[src/rtl/hex_update_arbiter_pkg.sv]
// Shared constants for the hex update arbiter: segment table, blank pattern,
// FSM encoding and the round-robin search helper.
package hex_update_arbiter_pkg;

  localparam int unsigned N_REQ = 4;

  // Active-low, bit order gfedcba; all segments off.
  localparam logic [6:0] BLANK_PATTERN = 7'b1111111;

  // Active-low seven-segment patterns for hex digits 0..F.
  localparam logic [6:0] SEG_TABLE [16] = '{
    7'b1000000, 7'b1111001, 7'b0100100, 7'b0110000,
    7'b0011001, 7'b0010010, 7'b0000010, 7'b1111000,
    7'b0000000, 7'b0010000, 7'b0001000, 7'b0000011,
    7'b1000110, 7'b0100001, 7'b0000110, 7'b0001110
  };

  // Encoding 2'd3 is unused and recovers to IDLE.
  typedef enum logic [1:0] {
    IDLE   = 2'd0,
    DECODE = 2'd1,
    COMMIT = 2'd2
  } state_t;

  // First requester with req set, searching upward from ptr modulo 4.
  function automatic logic [1:0] rr_pick(input logic [3:0] req,
                                         input logic [1:0] ptr);
    logic [1:0] g;
    logic [1:0] c;
    logic       found;
    g     = ptr;
    found = 1'b0;
    for (int unsigned i = 0; i < N_REQ; i++) begin
      c = ptr + i[1:0];
      if (!found && req[c]) begin
        g     = c;
        found = 1'b1;
      end
    end
    return g;
  endfunction

endpackage

[src/rtl/hex_update_arbiter_hex_to_seg.sv]
// Hex nibble to active-low seven-segment pattern (gfedcba), pure table lookup.
module hex_to_seg
  import hex_update_arbiter_pkg::*;
(
  input  logic [3:0] hex,
  output logic [6:0] seg
);

  assign seg = SEG_TABLE[hex];

endmodule

[src/rtl/hex_update_arbiter.sv]
// Round-robin arbiter sharing a single hex-to-seven-segment decoder among
// four requesters, each owning one display digit HEX0..HEX3.
module hex_update_arbiter
  import hex_update_arbiter_pkg::*;
(
  input  logic        CLOCK_50,
  input  logic        resetn,
  input  logic [3:0]  req,
  input  logic [15:0] val,
  output logic [3:0]  ack,
  output logic        busy,
  output logic [6:0]  HEX0,
  output logic [6:0]  HEX1,
  output logic [6:0]  HEX2,
  output logic [6:0]  HEX3
);

  state_t     state;
  logic [1:0] ptr;
  logic [1:0] idx;
  logic [3:0] nib;
  logic [6:0] pat;
  logic [6:0] seg;
  logic [1:0] grant;

  assign grant = rr_pick(req, ptr);

  hex_to_seg u_dec (
    .hex (nib),
    .seg (seg)
  );

  // Arbitration FSM: grant in IDLE, register decoder output, commit to digit.
  always_ff @(posedge CLOCK_50 or negedge resetn) begin
    if (!resetn) begin
      state <= IDLE;
      ptr   <= '0;
      idx   <= '0;
      nib   <= '0;
      pat   <= BLANK_PATTERN;
      HEX0  <= BLANK_PATTERN;
      HEX1  <= BLANK_PATTERN;
      HEX2  <= BLANK_PATTERN;
      HEX3  <= BLANK_PATTERN;
    end else begin
      case (state)
        IDLE: begin
          if (|req) begin
            idx   <= grant;
            nib   <= val[{grant, 2'b00} +: 4];
            state <= DECODE;
          end
        end
        DECODE: begin
          pat   <= seg;
          state <= COMMIT;
        end
        COMMIT: begin
          case (idx)
            2'd0:    HEX0 <= pat;
            2'd1:    HEX1 <= pat;
            2'd2:    HEX2 <= pat;
            default: HEX3 <= pat;
          endcase
          ptr   <= idx + 2'd1;
          state <= IDLE;
        end
        default: state <= IDLE;
      endcase
    end
  end

  // Acknowledge the committed digit for the single COMMIT cycle.
  always_comb begin
    ack = '0;
    if (state == COMMIT) ack[idx] = 1'b1;
  end

  assign busy = (state != IDLE);

endmodule

[config.mk]
export PLATFORM = asap7
export DESIGN_NAME = hex_update_arbiter
export DESIGN_NICKNAME = d
export VERILOG_FILES = /design/src/rtl/hex_update_arbiter_pkg.sv /design/src/rtl/hex_update_arbiter_hex_to_seg.sv /design/src/rtl/hex_update_arbiter.sv
export SDC_FILE = /design/constraint.sdc
export NUM_CORES = 1
export LEC_CHECK = 0
export BUFFER_PORTS_ARGS = -buffer_cell BUFx2_ASAP7_75t_R
export CELL_PAD_IN_SITES_DETAIL_PLACEMENT = 1
export CELL_PAD_IN_SITES_GLOBAL_PLACEMENT = 2
export CORE_MARGIN = 1
export CORE_UTILIZATION = 40
export CORNER = TC
export DETAILED_ROUTE_END_ITERATION = 7
export PLACE_DENSITY_LB_ADDON = 0.1
export RECOVER_POWER = 100
export REMOVE_ABC_BUFFERS = 1
export SLEW_MARGIN = 25
export SYNTH_ARGS = -nofsm -noshare
export SYNTH_HDL_FRONTEND = slang
export SYNTH_SLANG_ARGS = --single-unit
[constraint.sdc]
# times in ps, capacitances in fF
create_clock -name CLOCK_50 -period 735 [get_ports CLOCK_50]
set_clock_uncertainty 15 [all_clocks]
set_input_delay 73.5 -clock CLOCK_50 [delete_from_list [all_inputs] [get_ports CLOCK_50]]
set_output_delay 73.5 -clock CLOCK_50 [all_outputs]
set_load 1 [all_outputs]
; ---- After elaboration in Yosys (flattened, before gate mapping)
; Memories as Yosys holds them, arrays and structs flattened. A register that Yosys moved wholly into a read port is not among the register bits.
; Index checks and enable logic that the tools add are counted.
[word_totals]
output_inout_bits = 33
rom_bits = 112
word_cells = 64
input_bits = 22
reg_bits = 38
memories = 1
[memory_table]
columns = memory, depth, width, read_ports, rd_ports_with_merged_regs, write_ports, line
row1 = (no name shown), 16, 7, 1, 1, 0, hex_update_arbiter_hex_to_seg.sv:9  ; assign seg = SEG_TABLE[hex];
[op_classes]
addsub = 4
n_shift = 1
bitwise = 2
eq_ne = 5
magnitude_cmp = 6
reduce_logical = 18
n_mux = 19
[op_table]
columns = op, count
row1 = variable part select 16 x 5 -> 4 bit, 1
row2 = < comparator 2 x 3 -> 1 bit (second input constant), 5
row3 = AND reduction 2 bit, 5
row4 = binary-select mux 1 bit (select 2 bit), 4
row5 = 2-to-1 mux 1 bit, 8
row6 = 2-to-1 mux 2 bit, 4
row7 = NOT 4 -> 5 bit, 1
row8 = adder 2 x 1 -> 2 bit (second input constant), 2
row9 = adder 2 bit (second input constant), 2
row10 = == test 2 x 1 -> 1 bit (second input constant), 2
row11 = == test 2 bit (second input constant), 2
row12 = logical AND 1 bit, 4
row13 = zero test 1 bit, 4
row14 = zero test 2 bit, 2
row15 = 2-to-1 mux 4 bit, 1
row16 = case mux 2 bit (2 select lines), 1
row17 = OR reduction 4 bit, 1
row18 = OR reduction 3 bit, 1
row19 = demux 1 bit (select 2 bit), 1
row20 = greater-or-equal comparator 2 x 1 -> 1 bit (second input constant), 1
row21 = != test 2 bit (second input constant), 1
row22 = nonzero test 2 bit, 1
row23 = NOT 1 bit, 1

; ---- Depth between registers and ports, before layout
; Gate-level depths: netlist of the first run.
[depth]
depth_word = 13
mapped_depth = 8
ltp_nobuf = 6

; ---- By module
; A second synthesis of the first run with hierarchy kept.
[unflattened]
cells_unflattened = 267
area_unflattened_um2 = 37.281
[modules_own_cells]
columns = mod, instances, cells_per_inst, area_each_um2, seq_area_each_um2
row1 = hex_update_arbiter, 1, 235, 34.132, 17.059
row2 = hex_to_seg, 1, 32, 3.149, 0.000

; ---- Worst setup path before layout of the first run
; Ideal clock, no wire load.
[synth_timing]
path_type = register to output
startpoint = reg state[1]
endpoint = out ack[1]
stages_incl_launch_ff = 7
arrival_time_ps = 221.6
required_ps = 646.5
n_path_buf = 2
path_slack_ps = 424.9
path_cell_list = DFFASRHQNx1 INVx1 AND3x1 BUFx3 NAND2x1 INVx1 BUFx4f
[synth_between]
elab_chain_len = 2
[synth_rtl]
columns = element, line
row1 = start: declaration, hex_update_arbiter.sv:18  ; state_t state;
row2 = start signal: assignment, hex_update_arbiter.sv:36  ; state <= IDLE;
row3 = start signal: assignment, hex_update_arbiter.sv:51  ; state <= DECODE;
row4 = start signal: assignment, hex_update_arbiter.sv:56  ; state <= COMMIT;
row5 = == test 2 bit, hex_update_arbiter.sv:76  ; if (state == COMMIT) ack[idx] = 1'b1;
row6 = 2-to-1 mux 4 bit, hex_update_arbiter.sv:76
row7 = end: declaration, hex_update_arbiter.sv:10  ; output logic [3:0] ack,
; No other way between the ends.

; ---- Final worst setup path of the first run
[layout_timing]
startpoint = reg state[1]
endpoint = out ack[3]
; The elaborated chain is that of the path after synthesis.

==> results.toml, run 1 <==
[detailed_routing]
drtAntennaViolNets = 0
vias = 2553
routed_via_density = 6.05
wl_per_cell_um = 1.69
drtIter0Drc = 53
drc = 0
wl_um = 715
drt_pass1_iterations = 4

[layout]
fin_cells = 422
nFillCells = 636
num_antenna_cells = 0
ff_latch_area_sq_um = 17.1
fin_nets = 374
multiInputGateArea_sq_um = 15.9
drive_gt1_share_pct = 35.2
final_cell_area_sq_um = 43.8
area_growth_pct = 19.0

[worst_setup_path]
slowest_stage = "DFFASRHQNx1"
path_cells = "INVx1, AND3x1, NAND2x1, INVx1, BUFx2"
critPathMaxStageDelay_ps = 82
crit_family = "buffers and inverters"
arrival_ps = 336
end_kind = "primary output"
critPathKind = "reg2out"
cp.required_ps = 647
path_max_fanout = 11
crit_top_cell = "INVx1"
critPathLaunchType = "register"
crit_buf_inv = 3

[synthesis]
synth-compound-area-share_pct = 26.8
synth.area.top_cells = "DFFASRHQNx1 46%, OA21x2 9.1%, NAND2x1 7.8%, INVx1 5.6%, AO21x1 5.0%"
yosys_warnings = 1
async_flop_share_pct = 100
yosysTopAreaCellShare_pct = 46.3
synthSimpleGateAreaFrac_pct = 15.6
synth_area_leader_cell = "DFFASRHQNx1"
synthTopCellsByCount = "47 x INVx1, 45 x DFFASRHQNx1, 33 x NAND2x1, 33 x OA21x2, 21 x AO21x1"
ys_types = 35
synth-adder-area-share_pct = 0.356
synth_area_sq_um = 36.8
synth-xor-area-share_pct = 0.871
synth_top_flop_cell = "DFFASRHQNx1"
synth_comb_area_leader = "compound AO/OA/AOI/OAI gates"
yosys.cell_count.top_type = "INVx1"
post_synth.cell_area_avg_sq_um = 0.141
syn_inst = 262
ys_seq_elements = 45
yosysSeqAreaShare_pct = 46.3

[flow_run]
cap_violations = 0

[place]
hpwl_um = 570
dp_cells = 415
gp_congestion = 0.542
port_buffers = 54
placed_cell_area_sq_um = 43.4

[floorplanning]
design.core.area_sq_um = 90.3
die_h_um = 11.6
num_rows = 35
io-pin-count = 55
start_util_pct = 40.8
die_area_sq_um = 134
fp.dieW_um = 11.6

[global_route]
grt_overflow = 0
grt_pass1_vias = 2569
grt_start_max_net_pins = 46
grt_pass1_wl_mm = 1.20
grt.total_usage_pct = 6.74

[clocking]
cts_buffer_depth = 2
insertion_delay_ps = 54
cts_tree = "built"
cts_resized = 0
holdBufCountCts = 0
cts_buffers = 5
htreeDepth = 2
clkTransAtPathRegs_ps = 37
cts_sinks = 45
cts_setup_buffers = 0
root_buffer = "BUFx2"

[sta]
finalHoldViolCount = 0
finalSetupViolCount = 0
fin_crit_sh_pct = 57.8
slew_viol_final = 0
worstMarginPinSlew_ps = 256
slew-limit-headroom_pct = 20.0
max_freq_mhz = 2350
tns_ps = 0
rsz0062_at_grt = "false"
layout_min_cycle_time_ps = 425

[status]
status = "finished clean"

[power_and_ir_drop]
p_per_area_nw_per_um2 = 9270
vdd_drop_max_uv = 1890
finalPower_mw = 0.406
p_leak_nw = 27.4

[min_path]
min_path_type = "in2reg"
==> final timing paths <==
| kind | slack [ps] | to | depth (start not counted) | startpoint |
|---|---|---|---|---|
| max reg2reg | 421 | HEX3[3]$_DFFE_PN1P_ | 5 | state[1]$_DFFE_PN0P_ |
| min | 32 | nib[3]$_DFFE_PN0P_ | 2 | val[15] |
| max in group asynchronous | 531 | HEX3[3]$_DFFE_PN1P_ | 2 | resetn |
| min reg2reg | 54 | HEX3[3]$_DFFE_PN1P_ | 2 | HEX3[3]$_DFFE_PN1P_ |
| max | 310 | ack[3] | 5 | state[1]$_DFFE_PN0P_ |
| min in group asynchronous | 63 | ptr[1]$_DFFE_PN0P_ | 2 | resetn |
==> per-stage QoR <==
| stage | hold WS, ps | util (%) | setup WS [ps] |
|---|---|---|---|
| detailed placement | 57.5 | 48.0 | 367 |
| global route | 29.6 | 48.5 | 293 |
| global placement | 57.0 | 48.0 | 371 |
| finish | 32.0 | 48.5 | 310 |
| CTS | 30.8 | 48.7 | 300 |
| floorplan | 31.8 | - | 421 |
==> worst reg2reg max path: stages, from the launching register on <==
cell and delay [ps]:
DFFASRHQNx1 82, INVx1 34, AND3x1 55, NAND2x1 24, INVx1 50, OA21x2 40
==> routing by layer <==
layer | up-vias | wire length [um] | GRT usage, %
M4 | 30 | 58 | 2.42
M3 | 114 | 338 | 13.0
M6 | 0 | 0 | 0
M2 | 1404 | 294 | 15.9
M7 | - | 0 | 0
M1 | 1005 | - | -
M5 | 0 | 23 | 1.81
==> state kept, by name (all words and copies together) (netlist names) <==
name	count
state	2
ptr	2
nib	4
HEX1	7
HEX3	7
idx	2
pat	7
HEX2	7
HEX0	7
==> cell type report <==
type                       instances  area share [%]
sequential                        45            38.9
multi-input combinational        151            36.3
timing repair buffer              55            9.15
inverter                          49            5.02
tap                               70            4.66
tie                               45            4.49
clock buffer                       6            1.23
clock inverter                     1           0.200
==> cells in the final DEF, fill, tap and decap left out, types with 2 or more instances in the layout <==
cell,instances
OA222x2,3
AO21x1,21
TIEHIx1,45
INVx1,48
OA21x2,33
NOR2x1,5
AOI21x1,5
OAI21x1,3
AND2x2,4
DFFASRHQNx1,45
OA211x2,12
AO32x1,3
NAND2x1,33
AND3x1,4
OR4x1,2
BUFx2,60
AND4x1,3
OR3x1,7
==> where the power goes <==
group | leakage [nW] | switching, mW | internal, mW
combinational | 18.5 | 0.0969 | 0.108
sequential | 8.27 | 0.0371 | 0.130
clock | 0.682 | 0.0224 | 0.0122
==> logic make-up after synthesis <==
family / after synthesis
AOI/OAI and AO/OA: 88
buffers and inverters: 65
other: 1
DFF: 45
adders and majority gates: 1
and+or+nand+nor: 60
xor gates and xnor gates: 2
Note: power is estimated with default switching activity, not from simulation.
==> run 2, diff against run 1 <==
- CORE_UTILIZATION: 40 -> 37
- clock period: 735 -> 420 ps (I/O delays scaled with it)
==> results.toml, run 2 (synthesis gave the netlist of run 1 again) <==
[clocking]
cts_buffer_depth = 2
insertion_delay_ps = 57
cts_buffers = 5
cts_tree = "built"
htreeDepth = 2
cts_sinks = 45
clkTransAtPathRegs_ps = 43
root_buffer = "BUFx2"

[sta]
fin_crit_sh_pct = 93.3
worstMarginPinSlew_ps = 144
finalSetupViolCount = 0
tns_ps = 0
finalHoldViolCount = 0
slew_viol_final = 0
max_freq_mhz = 2550
layout_min_cycle_time_ps = 392
slew-limit-headroom_pct = 54.9
rsz0062_at_grt = "false"

[power_and_ir_drop]
p_leak_nw = 27.7
vdd_drop_max_uv = 3680
p_per_area_nw_per_um2 = 16200

[detailed_routing]
vias = 2575
drtIter0Drc = 72
drtAntennaViolNets = 0
drt_pass1_iterations = 3
routed_via_density = 6.02
wl_um = 743
drc = 0
wl_per_cell_um = 1.74

[status]
status = "finished clean"

[floorplanning]
num_rows = 36
design.core.area_sq_um = 96.6
start_util_pct = 38.1
io-pin-count = 55
die_h_um = 12.0
die_area_sq_um = 143
fp.dieW_um = 12.0

[layout]
nFillCells = 653
final_common_cell = "BUFx2"
most-common-layout-cells = "64 x BUFx2, 48 x INVx1, 45 x DFFASRHQNx1, 45 x TIEHIx1"
utilization_pct = 45.7
area_growth_pct = 19.9
fin_nets = 377
num_antenna_cells = 0
drive_gt1_share_pct = 35.7

[worst_setup_path]
crit_top_cell = "INVx1"
path_cells = "INVx1, AND3x1, NAND2x1, INVx1, BUFx2"
critPathKind = "reg2out"
reg2reg_depth = 5
cp.required_ps = 363
end_kind = "primary output"
path_max_fanout = 11
slowest_stage = "DFFASRHQNx1"
critPathMaxStageDelay_ps = 83
arrival_ps = 335
critPathLaunchType = "register"

[place]
hpwl_um = 585
gp_congestion = 0.517
port_buffers = 54

[global_route]
grt_pass1_vias = 2527
grt_start_max_net_pins = 27
grt_overflow = 0
grt_pass1_wl_mm = 1.24
grt.total_usage_pct = 6.60

[flow_run]
cap_violations = 0

[min_path]
min_path_type = "in2async"
==> run 2: changes by cell type in the layout (fill, tap and decap cells not counted) <==
cell | previous run | this run
AO221x2 | 1 | 0
INVx4 | 1 | 0
INVx3 | 0 | 1
BUFx2 | 60 | 64
AO221x1 | 1 | 2
==> run 2: area by class of cell <==
class,instances,area [sq um],area share [%]
Inverter,49,2.20,4.99
Timing Repair Buffer,58,4.23,9.57
Tie cell,45,1.97,4.46
Multi-Input combinational cell,151,15.9,36.1
Tap cell,72,2.10,4.75
Sequential cell,45,17.1,38.6
Clock inverter,1,0.0729,0.165
Clock buffer,7,0.612,1.39
==> run 2: final timing paths <==
path                                      start                  end  slack, ps
max                        state[1]$_DFFE_PN0P_               ack[1]         28
min                                      resetn   ptr[1]$_DFFE_PN0P_          1
max reg2reg                state[1]$_DFFE_PN0P_  HEX1[1]$_DFFE_PN1P_        109
min reg2reg                  pat[2]$_DFFE_PN1P_  HEX0[2]$_DFFE_PN1P_         54
max in group asynchronous                resetn  HEX0[2]$_DFFE_PN1P_        225
min in group CLOCK_50                    val[0]   nib[0]$_DFFE_PN0P_         11
==> run 2: what timing repair did <==
item | CTS | global route
hold buffers | 2 | 0
setup buffers | 0 | 0
hold endpoints to repair | 11 | 0
gates resized for setup | 0 | 0
==> run 2: per-layer routing <==
metal / vias up / routed length (um) / GRT usage, %
M1: 1012 / - / -
M2: 1428 / 307 / 14.9
M3: 107 / 361 / 13.2
M4: 28 / 47 / 2.09
M5: 0 / 26 / 2.08
M6: 0 / 0 / 0
M7: - / 0 / 0
==> run 2: where the power goes <==
group / total (mW) / switching (mW) / leakage (nW) / internal [mW]
sequential: 0.291 / 0.0646 / 8.27 / 0.227
clock: 0.0641 / 0.0407 / 0.725 / 0.0234
combinational: 0.360 / 0.170 / 18.7 / 0.190
==> run 2: critical path, delay by kind of cell, from the launching register on <==
family | cells | cell delay, ps
AND/OR/NAND/NOR | 2 | 77
buffers and inverters | 3 | 119
flip-flops | 1 | 83
==> run 2: per-stage QoR <==
stage               instance area (sq um)  setup WS (ps)  instances  hold slack, ps  power [mW]
floorplan                            37.3            124        290           0.332       0.568
global route                         44.2           9.02        428            4.03       0.751
CTS                                  44.4           15.7        428            3.79       0.727
finish                               44.2           28.0        428           0.967       0.715
global placement                     43.6           90.1        418            55.5       0.662
detailed placement                   43.6           82.9        418            56.2       0.665
